**config.mk**
```make
export PLATFORM = ihp-sg13g2
export DESIGN_NAME = gost_core_arbiter
export DESIGN_NICKNAME = d
export VERILOG_FILES = /design/src/rtl/gost_pkg.sv /design/src/rtl/rr_arbiter.sv /design/src/rtl/gost_core_arbiter.sv
export SDC_FILE = /design/constraint.sdc
export NUM_CORES = 1
export LEC_CHECK = 0
export CORE_AREA = 18 18 356 359
export CTS_CLUSTER_DIAMETER = 40
export DETAILED_ROUTE_END_ITERATION = 10
export DIE_AREA = 0 0 374 377
export DONT_BUFFER_PORTS = 1
export PLACE_DENSITY = 0.58
export SLEW_MARGIN = 20
export SYNTH_ARGS = -nofsm -noshare
export SYNTH_HDL_FRONTEND = slang
export SYNTH_SLANG_ARGS = --single-unit
```
**constraint.sdc**
```tcl
create_clock -name clock -period 10.6 [get_ports clock]
set_input_delay 1.59 -clock clock [delete_from_list [all_inputs] [get_ports clock]]
set_output_delay 1.59 -clock clock [all_outputs]
set_load 0.01 [all_outputs]
```
**src/rtl/gost_pkg.sv**
```systemverilog
// Shared widths, FSM encoding and operand slicing helpers for the GOST core arbiter.
package gost_pkg;

  localparam int GOST_BLOCK_W = 64;
  localparam int GOST_KEY_W   = 256;
  localparam int MAX_REQ      = 8;

  typedef enum logic [1:0] {
    IDLE  = 2'd0,
    ISSUE = 2'd1,
    WAIT  = 2'd2,
    DONE  = 2'd3
  } gost_state_e;

  // Callers zero-extend their packed vectors to MAX_REQ slices so one helper serves any N.
  function automatic logic [GOST_BLOCK_W-1:0] get_block(
    input logic [GOST_BLOCK_W*MAX_REQ-1:0] vec,
    input logic [2:0]                      k
  );
    return vec[k*GOST_BLOCK_W +: GOST_BLOCK_W];
  endfunction

  function automatic logic [GOST_KEY_W-1:0] get_key(
    input logic [GOST_KEY_W*MAX_REQ-1:0] vec,
    input logic [2:0]                    k
  );
    return vec[k*GOST_KEY_W +: GOST_KEY_W];
  endfunction

endpackage

```
**src/rtl/rr_arbiter.sv**
```systemverilog
// Combinational round-robin arbiter: first requester at or after ptr, in cyclic order.
module rr_arbiter #(
  parameter int N  = 2,
  parameter int IW = (N > 1) ? $clog2(N) : 1
) (
  input  logic [N-1:0]  req,
  input  logic [IW-1:0] ptr,
  output logic [N-1:0]  grant,
  output logic [IW-1:0] grant_idx,
  output logic          any_grant
);

  always_comb begin
    grant     = '0;
    grant_idx = '0;
    any_grant = 1'b0;
    for (int i = 0; i < N; i++) begin
      int j;
      j = int'(ptr) + i;
      if (j >= N) j = j - N;
      if (!any_grant && req[IW'(j)]) begin
        any_grant        = 1'b1;
        grant_idx        = IW'(j);
        grant[IW'(j)]    = 1'b1;
      end
    end
  end

endmodule

```
**src/rtl/gost_core_arbiter.sv**
```systemverilog
// Shares one GOST core between N_REQ requesters: round-robin grant, single-cycle start,
// result return with per-requester done pulse, watchdog abort when the core never answers.
module gost_core_arbiter
  import gost_pkg::*;
#(
  parameter int N_REQ       = 2,
  parameter int TIMEOUT_CYC = 64
) (
  input  logic                        clock,
  input  logic                        reset,
  input  logic [N_REQ-1:0]            req_i,
  input  logic [N_REQ-1:0]            enc_dec_i,
  input  logic [GOST_BLOCK_W*N_REQ-1:0] data_i,
  input  logic [GOST_KEY_W*N_REQ-1:0] key_i,
  output logic [N_REQ-1:0]            ack_o,
  output logic [N_REQ-1:0]            done_o,
  output logic [GOST_BLOCK_W-1:0]     data_o,
  output logic                        err_o,
  output logic                        busy_o,
  output logic                        core_start_o,
  output logic                        core_enc_dec_o,
  output logic [GOST_BLOCK_W-1:0]     core_data_o,
  output logic [GOST_KEY_W-1:0]       core_key_o,
  input  logic                        core_busy_i,
  input  logic                        core_ready_i,
  input  logic [GOST_BLOCK_W-1:0]     core_data_i
);

  localparam int IW = (N_REQ > 1) ? $clog2(N_REQ) : 1;
  localparam int CW = $clog2(TIMEOUT_CYC);

  gost_state_e             state_q, state_d;
  logic [IW-1:0]           ptr_q, ptr_d;
  logic [IW-1:0]           gidx_q, gidx_d;
  logic [CW-1:0]           cnt_q, cnt_d;
  logic                    enc_q, enc_d;
  logic [GOST_BLOCK_W-1:0] cdata_q, cdata_d;
  logic [GOST_KEY_W-1:0]   ckey_q, ckey_d;
  logic [GOST_BLOCK_W-1:0] res_q, res_d;
  logic                    err_q, err_d;
  logic                    start_q, start_d;
  logic [N_REQ-1:0]        ack_q, ack_d;
  logic [N_REQ-1:0]        done_q, done_d;

  logic [N_REQ-1:0]        grant;
  logic [IW-1:0]           grant_idx;
  logic                    any_grant;

  logic [GOST_BLOCK_W*MAX_REQ-1:0] data_ext;
  logic [GOST_KEY_W*MAX_REQ-1:0]   key_ext;
  logic                            unused_busy;

  assign data_ext    = (GOST_BLOCK_W*MAX_REQ)'(data_i);
  assign key_ext     = (GOST_KEY_W*MAX_REQ)'(key_i);
  assign unused_busy = core_busy_i;

  rr_arbiter #(.N(N_REQ), .IW(IW)) u_rr (
    .req       (req_i),
    .ptr       (ptr_q),
    .grant     (grant),
    .grant_idx (grant_idx),
    .any_grant (any_grant)
  );

  always_comb begin
    state_d = state_q;
    ptr_d   = ptr_q;
    gidx_d  = gidx_q;
    cnt_d   = cnt_q;
    enc_d   = enc_q;
    cdata_d = cdata_q;
    ckey_d  = ckey_q;
    res_d   = res_q;
    err_d   = err_q;
    start_d = 1'b0;
    ack_d   = '0;
    done_d  = '0;
    unique case (state_q)
      IDLE: begin
        if (any_grant) begin
          gidx_d  = grant_idx;
          enc_d   = enc_dec_i[grant_idx];
          cdata_d = get_block(data_ext, 3'(grant_idx));
          ckey_d  = get_key(key_ext, 3'(grant_idx));
          ptr_d   = (int'(grant_idx) == N_REQ - 1) ? '0 : grant_idx + IW'(1);
          ack_d   = grant;
          start_d = 1'b1;
          cnt_d   = '0;
          state_d = ISSUE;
        end
      end
      ISSUE: begin
        // The ISSUE cycle counts toward the watchdog, so an abort lands TIMEOUT_CYC cycles after start.
        cnt_d   = cnt_q + CW'(1);
        state_d = WAIT;
      end
      WAIT: begin
        cnt_d = cnt_q + CW'(1);
        if (core_ready_i) begin
          res_d   = core_data_i;
          err_d   = 1'b0;
          done_d  = N_REQ'(1) << gidx_q;
          state_d = DONE;
        end else if (cnt_q == CW'(TIMEOUT_CYC - 1)) begin
          res_d   = '0;
          err_d   = 1'b1;
          done_d  = N_REQ'(1) << gidx_q;
          state_d = DONE;
        end
      end
      DONE: begin
        state_d = IDLE;
      end
      default: begin
        state_d = IDLE;
      end
    endcase
  end

  always_ff @(posedge clock or posedge reset) begin
    if (reset) begin
      state_q <= IDLE;
      ptr_q   <= '0;
      gidx_q  <= '0;
      cnt_q   <= '0;
      enc_q   <= 1'b0;
      cdata_q <= '0;
      ckey_q  <= '0;
      res_q   <= '0;
      err_q   <= 1'b0;
      start_q <= 1'b0;
      ack_q   <= '0;
      done_q  <= '0;
    end else begin
      state_q <= state_d;
      ptr_q   <= ptr_d;
      gidx_q  <= gidx_d;
      cnt_q   <= cnt_d;
      enc_q   <= enc_d;
      cdata_q <= cdata_d;
      ckey_q  <= ckey_d;
      res_q   <= res_d;
      err_q   <= err_d;
      start_q <= start_d;
      ack_q   <= ack_d;
      done_q  <= done_d;
    end
  end

  assign ack_o          = ack_q;
  assign done_o         = done_q;
  assign data_o         = res_q;
  assign err_o          = err_q;
  assign busy_o         = (state_q != IDLE);
  assign core_start_o   = start_q;
  assign core_enc_dec_o = enc_q;
  assign core_data_o    = cdata_q;
  assign core_key_o     = ckey_q;

endmodule
```
==> impl_metrics.ini, run 1 <==
[outcome]
outcome = finished with violations
failed_checks = fanout limit

[critical_path]
cp_num_buf_inv = 8
worstPathRequired_ps = 10810
cpMostUsedCell = buf_1
rrSetupSlack_ps = 7480
r2r-end = core_data_o[1]
critPathTopFamily = buffers and inverters
start_kind = input port
slowest_stage = buf_1
reg2reg_from = ptr_q
worstSetupPathType = in2reg
critPathArrivalTime_ps = 3630
cp_cell_sequence = nand2_2, inv_4, buf_1, buf_1, buf_1, buf_1, buf_1, buf_1, buf_1, mux2_1
cpPeakStageDelay_ps = 250
worst_setup_path_end_kind = flip-flop
cp_max_fo = 8
reg2reg_depth = 11

[placement]
hpwlAfterDp_um = 89100
gp_congestion = 0.708
port_buffers = 0
pre_cts_slack_ps = 6750

[clock_network]
cts_root_buffer = buf_16
clock_path_buffers = 3
cts_tree = done
cts_buffers = 98
htree_levels = 4
clk_pin_slew_ps = 20
cts_resized = 0
cts.sinks = 400
cts_setup_buffers = 0
hold_buffers = 0
clkLatencyLatePin_ps = 340

[floorplanning]
dieHeight_um = 377
die_w_um = 374
die_area_um2 = 141000
rows = 89
coreArea_um2 = 114000
io-pin-count = 1104
start_util_pct = 32.3
tap_cells = 0

[timing]
fin_crit_sh_pct = 32.3
fmax_ghz = 0.292
finalMaxSlewViolations = 0
setup_viol = 0
rsz0062_at_grt = false
fin_worst_skew_ps = 7.02
setup_tns_ps = 0
drv_fanout = 1
fin_crit_ps = 3420
tightest_slew_ps = 389
holdWs_ps = 282
setup_slack_ps = 7180
slew_headroom_pct = 84.5
hold_violations = 0

[global_routing]
first_global_vias = 13100
grt_max_degree = 67
grt_first_pass_wirelength_um = 135000
antenna_found_initial = 14
grtUsageTotal_pct = 9.03
grt.overflow.total = 0

[power_and_ir_drop]
vdd_drop_max_mv = 2.24
combPwrFrac_pct = 20.2
power.density_nw_per_um2 = 185
p_clk_share_pct = 31.6
power_switching_share_pct = 24.2
seqPwrFrac_pct = 48.3
p_leak_nw = 4850
p_switching_mw = 1.87
p_int_mw = 5.86

[synth]
synth.largest_area_cell = dfrbpq_1
synthMostInstantiatedCell = mux2_1
mappedNetlistNets = 2096
synth_compound_area_share_pct = 2.53
synth_top_area_share_pct = 53.5
synth_cell_types = 29
muxShareOfSynthArea_pct = 35.2
synth_comb_area_leader = multiplexers
synth-seq-area-share_pct = 53.5
ys_warn_count = 1
synthTopCellsByArea = dfrbpq_1 53%, mux2_1 35%, buf_16 4.3%
synthCells = 1384
yosys-top-cells-count = 710 x mux2_1, 400 x dfrbpq_1, 66 x and2_1
synth-seq-cells = 400
synthSimpleGateAreaFrac_pct = 2.03
ys.flop_type = dfrbpq_1
synth.avg_cell_area_um2 = 26.5
syn_area_um2 = 36600
synth_xor_area_share_pct = 0.0792

[detailed_routing]
routed_wirelength_um = 103000
drc_errors = 0
drt_iter0_drc = 594
viasPerCell = 7.13
vias = 11800
dr.pass1.iters = 4
ant_nets = 0
wl_per_cell_um = 62.5

[cells_and_area]
area_growth_syn_to_layout_pct = 14.2
final_nets = 2276
drive_gt1_share_pct = 10.0
fillCellCount = 6722
area.sequential_um2 = 19600
multiInputGateArea_um2 = 14600

[min_path]
min_path_type = reg2reg
holdPathStages = 1
hold_end = done_o[0]
hold_start = gidx_q

[flow_run]
maxCapViolCount = 0
==> flip-flops by register name (all words and copies together) (netlist names) <==
register,count
cnt_q,6
ack_o,1
core_key_o,256
core_start_o,1
err_o,1
core_data_o,64
state_q,2
done_o,2
gidx_q,1
core_enc_dec_o,1
data_o,64
ptr_q,1
==> worst register-to-register path, stage delays in order, from the launching register on <==
cell and delay (ps):
dfrbpq_1 420, buf_1 310, buf_1 250, buf_1 240
buf_1 250, buf_1 260, buf_1 250, buf_1 250
buf_1 240, buf_1 230, mux2_1 210, mux2_1 110
==> metal layers <==
metal,part of all wire (%),wire length [µm],GRT usage [%],up-vias
Metal1,-,-,-,5748
Metal2,49,50700,19.6,5893
Metal3,49,50400,15.6,131
Metal4,1.7,1800,0.826,8
Metal5,0.25,263,0.379,-
==> per-stage QoR <==
step / instances / power (mW) / instance area (µm²) / util, %
3_5_place_dp: 1464 / 5.33 / 35600 / 31.4
5_1_grt: 1652 / 8.01 / 41900 / 36.9
3_3_place_gp: 1464 / 5.31 / 35600 / 31.4
6_report: 1652 / 7.74 / 41900 / 36.9
4_1_cts: 1640 / 7.78 / 41800 / 36.8
2_1_floorplan: 1384 / 5.02 / 36600 / -
==> kinds of logic after synthesis <==
| logic type | count (synthesis) |
|---|---|
| xor gates and xnor gates | 2 |
| buffers and inverters | 115 |
| AOI/OAI and AO/OA | 75 |
| DFF | 400 |
| and+or+nand+nor | 81 |
| other | 1 |
| muxes | 710 |
==> cells in the final DEF, fill, tap and decap left out, types with 2 or more instances in the layout <==
| master | n |
|---|---|
| buf_16 | 123 |
| inv_2 | 15 |
| nand2_1 | 2 |
| o21ai_1 | 2 |
| inv_1 | 23 |
| inv_4 | 10 |
| a22oi_1 | 2 |
| buf_1 | 186 |
| a21o_1 | 64 |
| mux2_1 | 710 |
| a21oi_1 | 5 |
| a221oi_1 | 2 |
| nand3_1 | 2 |
| buf_8 | 14 |
| and2_1 | 66 |
| dfrbpq_1 | 400 |
| nor3_1 | 3 |
| antennanp | 12 |
==> power groups by stage <==
stage / registers (mW) / logic (mW) / clock network, mW
floorplan: 3.48 / 1.54 / 0
global placement: 3.78 / 1.53 / 0
detailed placement: 3.76 / 1.57 / 0
CTS: 3.76 / 1.57 / 2.45
global route: 3.81 / 1.68 / 2.52
finish: 3.73 / 1.56 / 2.44
==> area by class of cell <==
cell class | count | area share (%)
diodes | 12 | 0.156
clock buffers | 137 | 14.1
clock inverters | 39 | 0.689
inverters | 9 | 0.130
multi-input cells | 868 | 34.8
flip-flops and latches | 400 | 46.8
tie cells | 1 | 0.0173
repair buffers | 186 | 3.23
==> worst max-delay path by stage <==
stage / from / end / slack (ps) / cells past startpoint
global placement: req_i[0] / core_key_o[254] / 6820 / 10
finish: req_i[0] / core_key_o[45] / 7180 / 10
CTS: req_i[0] / core_key_o[45] / 7150 / 10
floorplan: reset / ack_o[0] / 2070 / 1
global route: req_i[0] / core_key_o[45] / 7030 / 10
detailed placement: req_i[0] / core_key_o[253] / 6750 / 10
Note: power is estimated with default switching activity, not from simulation.
==> inputs of run 2 (changes only) <==
- clock period: 10.6 -> 3.5 ns (I/O delays scaled with it)
==> impl_metrics.ini, run 2 (same netlist as run 1, synthesis figures left out) <==
[critical_path]
cp_max_fo = 8
rrSetupSlack_ps = 1430
critPathArrivalTime_ps = 2280
startpoint = ptr_q
worst_setup_path_end_kind = flip-flop
worstSetupPathType = reg2reg
reg2reg_from = ptr_q
worstPathRequired_ps = 3710
start_kind = flip-flop

[cells_and_area]
drive_gt1_share_pct = 9.86
fillCellCount = 6766
final_nets = 2278
layout_commonest_cell = mux2_1
area_growth_syn_to_layout_pct = 12.1
layout_common_cells = 710 x mux2_1, 400 x dfrbpq_1, 175 x buf_1
largest_reg_flops = 256

[timing]
slew_headroom_pct = 84.3
fmax_ghz = 0.484
fin_crit_sh_pct = 59.0
setup_tns_ps = 0
fin_worst_skew_ps = 8.43
fin_crit_ps = 2070
drv_fanout = 1
finalMaxSlewViolations = 0
setup_viol = 0
hold_violations = 0
tightest_slew_ps = 395
rsz0062_at_grt = false

[floorplanning]
die_area_um2 = 141000
coreArea_um2 = 114000
rows = 89
io-pin-count = 1104
die_w_um = 374
dieHeight_um = 377
start_util_pct = 32.3
tap_cells = 0

[detailed_routing]
ant_nets = 0
wl_per_cell_um = 63.4
routed_wirelength_um = 103000
drt_iter0_drc = 711
vias = 11800
viasPerCell = 7.25
drc_errors = 0
dr.pass1.iters = 4

[placement]
hpwlAfterDp_um = 88900
port_buffers = 0
gp_congestion = 0.710

[global_routing]
grt_max_degree = 67
grt_first_pass_wirelength_um = 136000
antenna_found_initial = 11
first_global_vias = 13100
grtUsageTotal_pct = 9.05
grt.overflow.total = 0

[clock_network]
cts_setup_buffers = 0
clk_pin_slew_ps = 20
cts_buffers = 97
cts_tree = done
hold_buffers = 0
cts_resized = 0
cts_root_buffer = buf_16
htree_levels = 4
clkLatencyLatePin_ps = 330
cts.sinks = 400
clock_path_buffers = 3

[power_and_ir_drop]
vdd_drop_max_mv = 4.63
p_int_mw = 17.0
power_switching_share_pct = 24.6
p_clk_share_pct = 28.2
seqPwrFrac_pct = 50.1
p_switching_mw = 5.52
combPwrFrac_pct = 21.7
power_mw = 22.5
power.density_nw_per_um2 = 547
p_leak_nw = 4880

[min_path]
min_path_type = reg2reg
hold_start = gidx_q

[outcome]
failed_checks = fanout limit
outcome = finished with violations

[flow_run]
maxCapViolCount = 0
-- run 2: layout make-up --
type | instances | area (µm²) | area share [%]
Clock buffer | 113 | 4910 | 12.0
Tie cell | 1 | 7.26 | 0.0177
Clock inverter | 42 | 332 | 0.809
Multi-Input combinational cell | 868 | 14600 | 35.5
Antenna cell | 8 | 43.5 | 0.106
Sequential cell | 400 | 19600 | 47.7
Inverter | 9 | 59.9 | 0.146
Timing Repair Buffer | 189 | 1530 | 3.73
-- run 2: power groups by stage --
stage	combinational, mW	sequential (mW)	clock [mW]
4_1_cts	4.90	11.3	6.39
6_report	4.87	11.3	6.35
3_3_place_gp	4.77	11.4	0
2_1_floorplan	4.68	10.4	0
3_5_place_dp	4.89	11.3	0
5_1_grt	5.25	11.5	6.59
-- run 2: critical path, cell delays in order, from the launching register on --
cell and delay [ps]:
dfrbpq_1 270, buf_8 140, buf_8 90, buf_8 90
buf_8 90, buf_8 90, buf_8 90, buf_8 90
buf_8 80, buf_2 130, buf_1 210, buf_1 250
mux2_1 220, mux2_1 110
-- run 2: path summary, 6_finish.rpt --
kind,end,depth (start not counted)
max,core_data_o[30],13
min,done_o[0],1
max reg2reg,core_data_o[30],13
min reg2reg,done_o[0],1
max in group asynchronous,data_o[27],6
min in group asynchronous,ptr_q,1
-- run 2: routing by layer --
metal	wire length [µm]	share of wire, %	vias up	track usage [%]
Metal5	436	0.42	-	0.330
Metal4	1360	1.3	16	0.609
Metal3	50200	49	128	15.7
Metal2	51300	50	5929	20.0
Metal1	-	-	5747	-
-- run 2: per-stage QoR --
| stage | area, µm² | setup WS [ps] | util (%) | std cells | hold slack [ps] |
|---|---|---|---|---|---|
| global placement | 35800 | 1440 | 31.5 | 1467 | 279 |
| global route | 41100 | 1240 | 36.2 | 1630 | 312 |
| finish | 41100 | 1430 | 36.2 | 1630 | 276 |
| detailed placement | 35800 | 1400 | 31.5 | 1467 | 278 |
| floorplan | 36600 | 1040 | - | 1384 | 248 |
| CTS | 41000 | 1390 | 36.1 | 1622 | 284 |
==> inputs of run 3 (changes only) <==
- ABC_AREA: not set -> 1
- CORE_AREA: 18 18 356 359 -> 18 18 363 366
- DIE_AREA: 0 0 374 377 -> 0 0 381 384
- PLACE_DENSITY: 0.58 -> 0.54
- clock period: 3.5 -> 1.8 ns (I/O delays scaled with it)
==> impl_metrics.ini, run 3 <==
[outcome]
outcome = finished with violations
failed_checks = fanout limit

[min_path]
hold_start = core_ready_i
min_path_type = in2reg

[detailed_routing]
route.metal3.wl_um = 57200
drc_errors = 0
wl_metal4_um = 8110
dr.pass1.iters = 5
ant_nets = 0
wl_metal2_um = 64800
routed_wirelength_um = 131000
viasPerCell = 6.94
vias = 18500
drt_iter0_drc = 2382
wl_per_cell_um = 49.0

[timing]
rsz0062_at_grt = true
finalMaxSlewViolations = 0
slew_headroom_pct = 88.7
fin_worst_skew_ps = 11.4
holdWs_ps = 59.1
setup_slack_ps = 40.9
drv_fanout = 2
fin_crit_ps = 1760
tightest_slew_ps = 282
fmax_ghz = 0.568
setup_tns_ps = 0
hold_violations = 0
fin_crit_sh_pct = 97.7
setup_viol = 0

[synth]
ys.flop_type = dfrbpq_1
synthMostInstantiatedCell = dfrbpq_1
synth_top_area_share_pct = 60.3
syn_area_um2 = 32500
synth_cell_types = 20
ys_warn_count = 1
synthCells = 1891
yosys-top-cells-count = 400 x dfrbpq_1, 325 x o21ai_1, 236 x nand2_1
synth-seq-area-share_pct = 60.3
mappedNetlistNets = 2603
synth.avg_cell_area_um2 = 17.2
synth-seq-cells = 400
synth.largest_area_cell = dfrbpq_1
synthTopCellsByArea = dfrbpq_1 60%, o21ai_1 9.1%, a22oi_1 6.1%

[global_routing]
grtUsageTotal_pct = 10.9
first_global_vias = 17200
antenna_found_initial = 14
grt_max_degree = 66
grt_first_pass_wirelength_um = 172000
grt.overflow.total = 0

[floorplanning]
dieHeight_um = 384
die_area_um2 = 146000
tap_cells = 0
io-pin-count = 1104
start_util_pct = 27.4
rows = 91
coreArea_um2 = 119000
die_w_um = 381

[cells_and_area]
fillCellCount = 6917
area_growth_syn_to_layout_pct = 43.9
fin_area_um2 = 46800
layout_commonest_cell = dlygate4sd3_1
largest_reg_flops = 256
layout_common_cells = 436 x dlygate4sd3_1, 400 x dfrbpq_1, 325 x o21ai_1
utilization_pct = 39.4
drive_gt1_share_pct = 9.23
area.sequential_um2 = 19600
multiInputGateArea_um2 = 10400
final_nets = 3305

[power_and_ir_drop]
p_leak_nw = 4970
vdd_drop_max_mv = 18.4
power.density_nw_per_um2 = 931

[clock_network]
clock_path_buffers = 3
cts_tree = done
cts_root_buffer = buf_16
clkLatencyLatePin_ps = 350
htree_levels = 4
clk_pin_slew_ps = 20
cts.sinks = 400
cts_buffers = 102

[placement]
placed_area_um2 = 33500
port_buffers = 0
gp_congestion = 0.697
pre_cts_slack_ps = 235
hpwlAfterDp_um = 103000

[critical_path]
worstPathRequired_ps = 2020
critPathArrivalTime_ps = 1980
startpoint = state_q[0]
worst_setup_path_end_kind = flip-flop
worstSetupPathType = reg2reg
start_kind = flip-flop
reg2reg_from = state_q[0]
cp_max_fo = 8

[flow_run]
maxCapViolCount = 0
-- run 3: worst max-delay path, cell delays in order (launching register included) --
cell	delay [ps]
dfrbpq_1	210
nor2_2	70
nand2_1	120
buf_8	130
buf_1	140
buf_1	170
buf_1	180
a22oi_1	150
o21ai_1	80
dlygate4sd3_1	390
-- run 3: cell families after synthesis --
kind of cell           share of synthesized area (%)
flip-flops                                      60.3
buffers and inverters                           7.57
AND/OR/NAND/NOR                                 12.8
XOR/XNOR                                      0.0893
AO/OA/AOI/OAI                                   19.2
other                                         0.0223
-- run 3: repair_timing --
action | in CTS | in global routing
endpoints found under the setup margin | 0 | 76
endpoints found under the hold margin | 251 | 35
setup buffers | 0 | 2
hold buffers | 406 | 31
resized for setup | 0 | 14
-- run 3: per-stage QoR --
| stage | total power, mW | std cells |
|---|---|---|
| after floorplan | 24.1 | 1891 |
| after global placement | 27.0 | 2050 |
| after detailed placement | 27.2 | 2051 |
| after CTS | 43.1 | 2632 |
| after global routing | 45.0 | 2666 |
| final | 43.5 | 2666 |
-- run 3: metal layers --
layer / part of all wire [%] / global-route usage, %
Metal5: 0.35 / 0.100
Metal4: 6.2 / 0.946
Metal3: 44 / 17.1
Metal2: 50 / 26.4
-- run 3: final cells by class --
cell class                 instances  share of cell area, %
tie                                1                 0.0155
timing repair buffer             745                   20.5
sequential                       400                   41.9
inverter                         192                   2.27
clock buffer                     132                   12.2
clock inverter                    43                  0.714
antenna                            2                 0.0233
multi-input combinational       1151                   22.3
-- run 3: worst paths after layout --
kind                              endpoint  slack (ps)  depth (start not counted)
setup / recovery           core_data_o[35]          40                          9
hold / removal                  data_o[57]          60                          2
setup reg to reg           core_data_o[35]          40                          9
hold reg to reg                  done_o[0]         250                          1
max in group asynchronous  core_data_o[32]        1020                          4
min in group asynchronous  core_key_o[124]         290                          2
-- run 3: power by group --
group | internal [mW] | switching (mW)
registers | 17.8 | 3.76
logic | 3.81 | 4.02
clock network | 10.3 | 3.91
total | 31.8 | 11.7
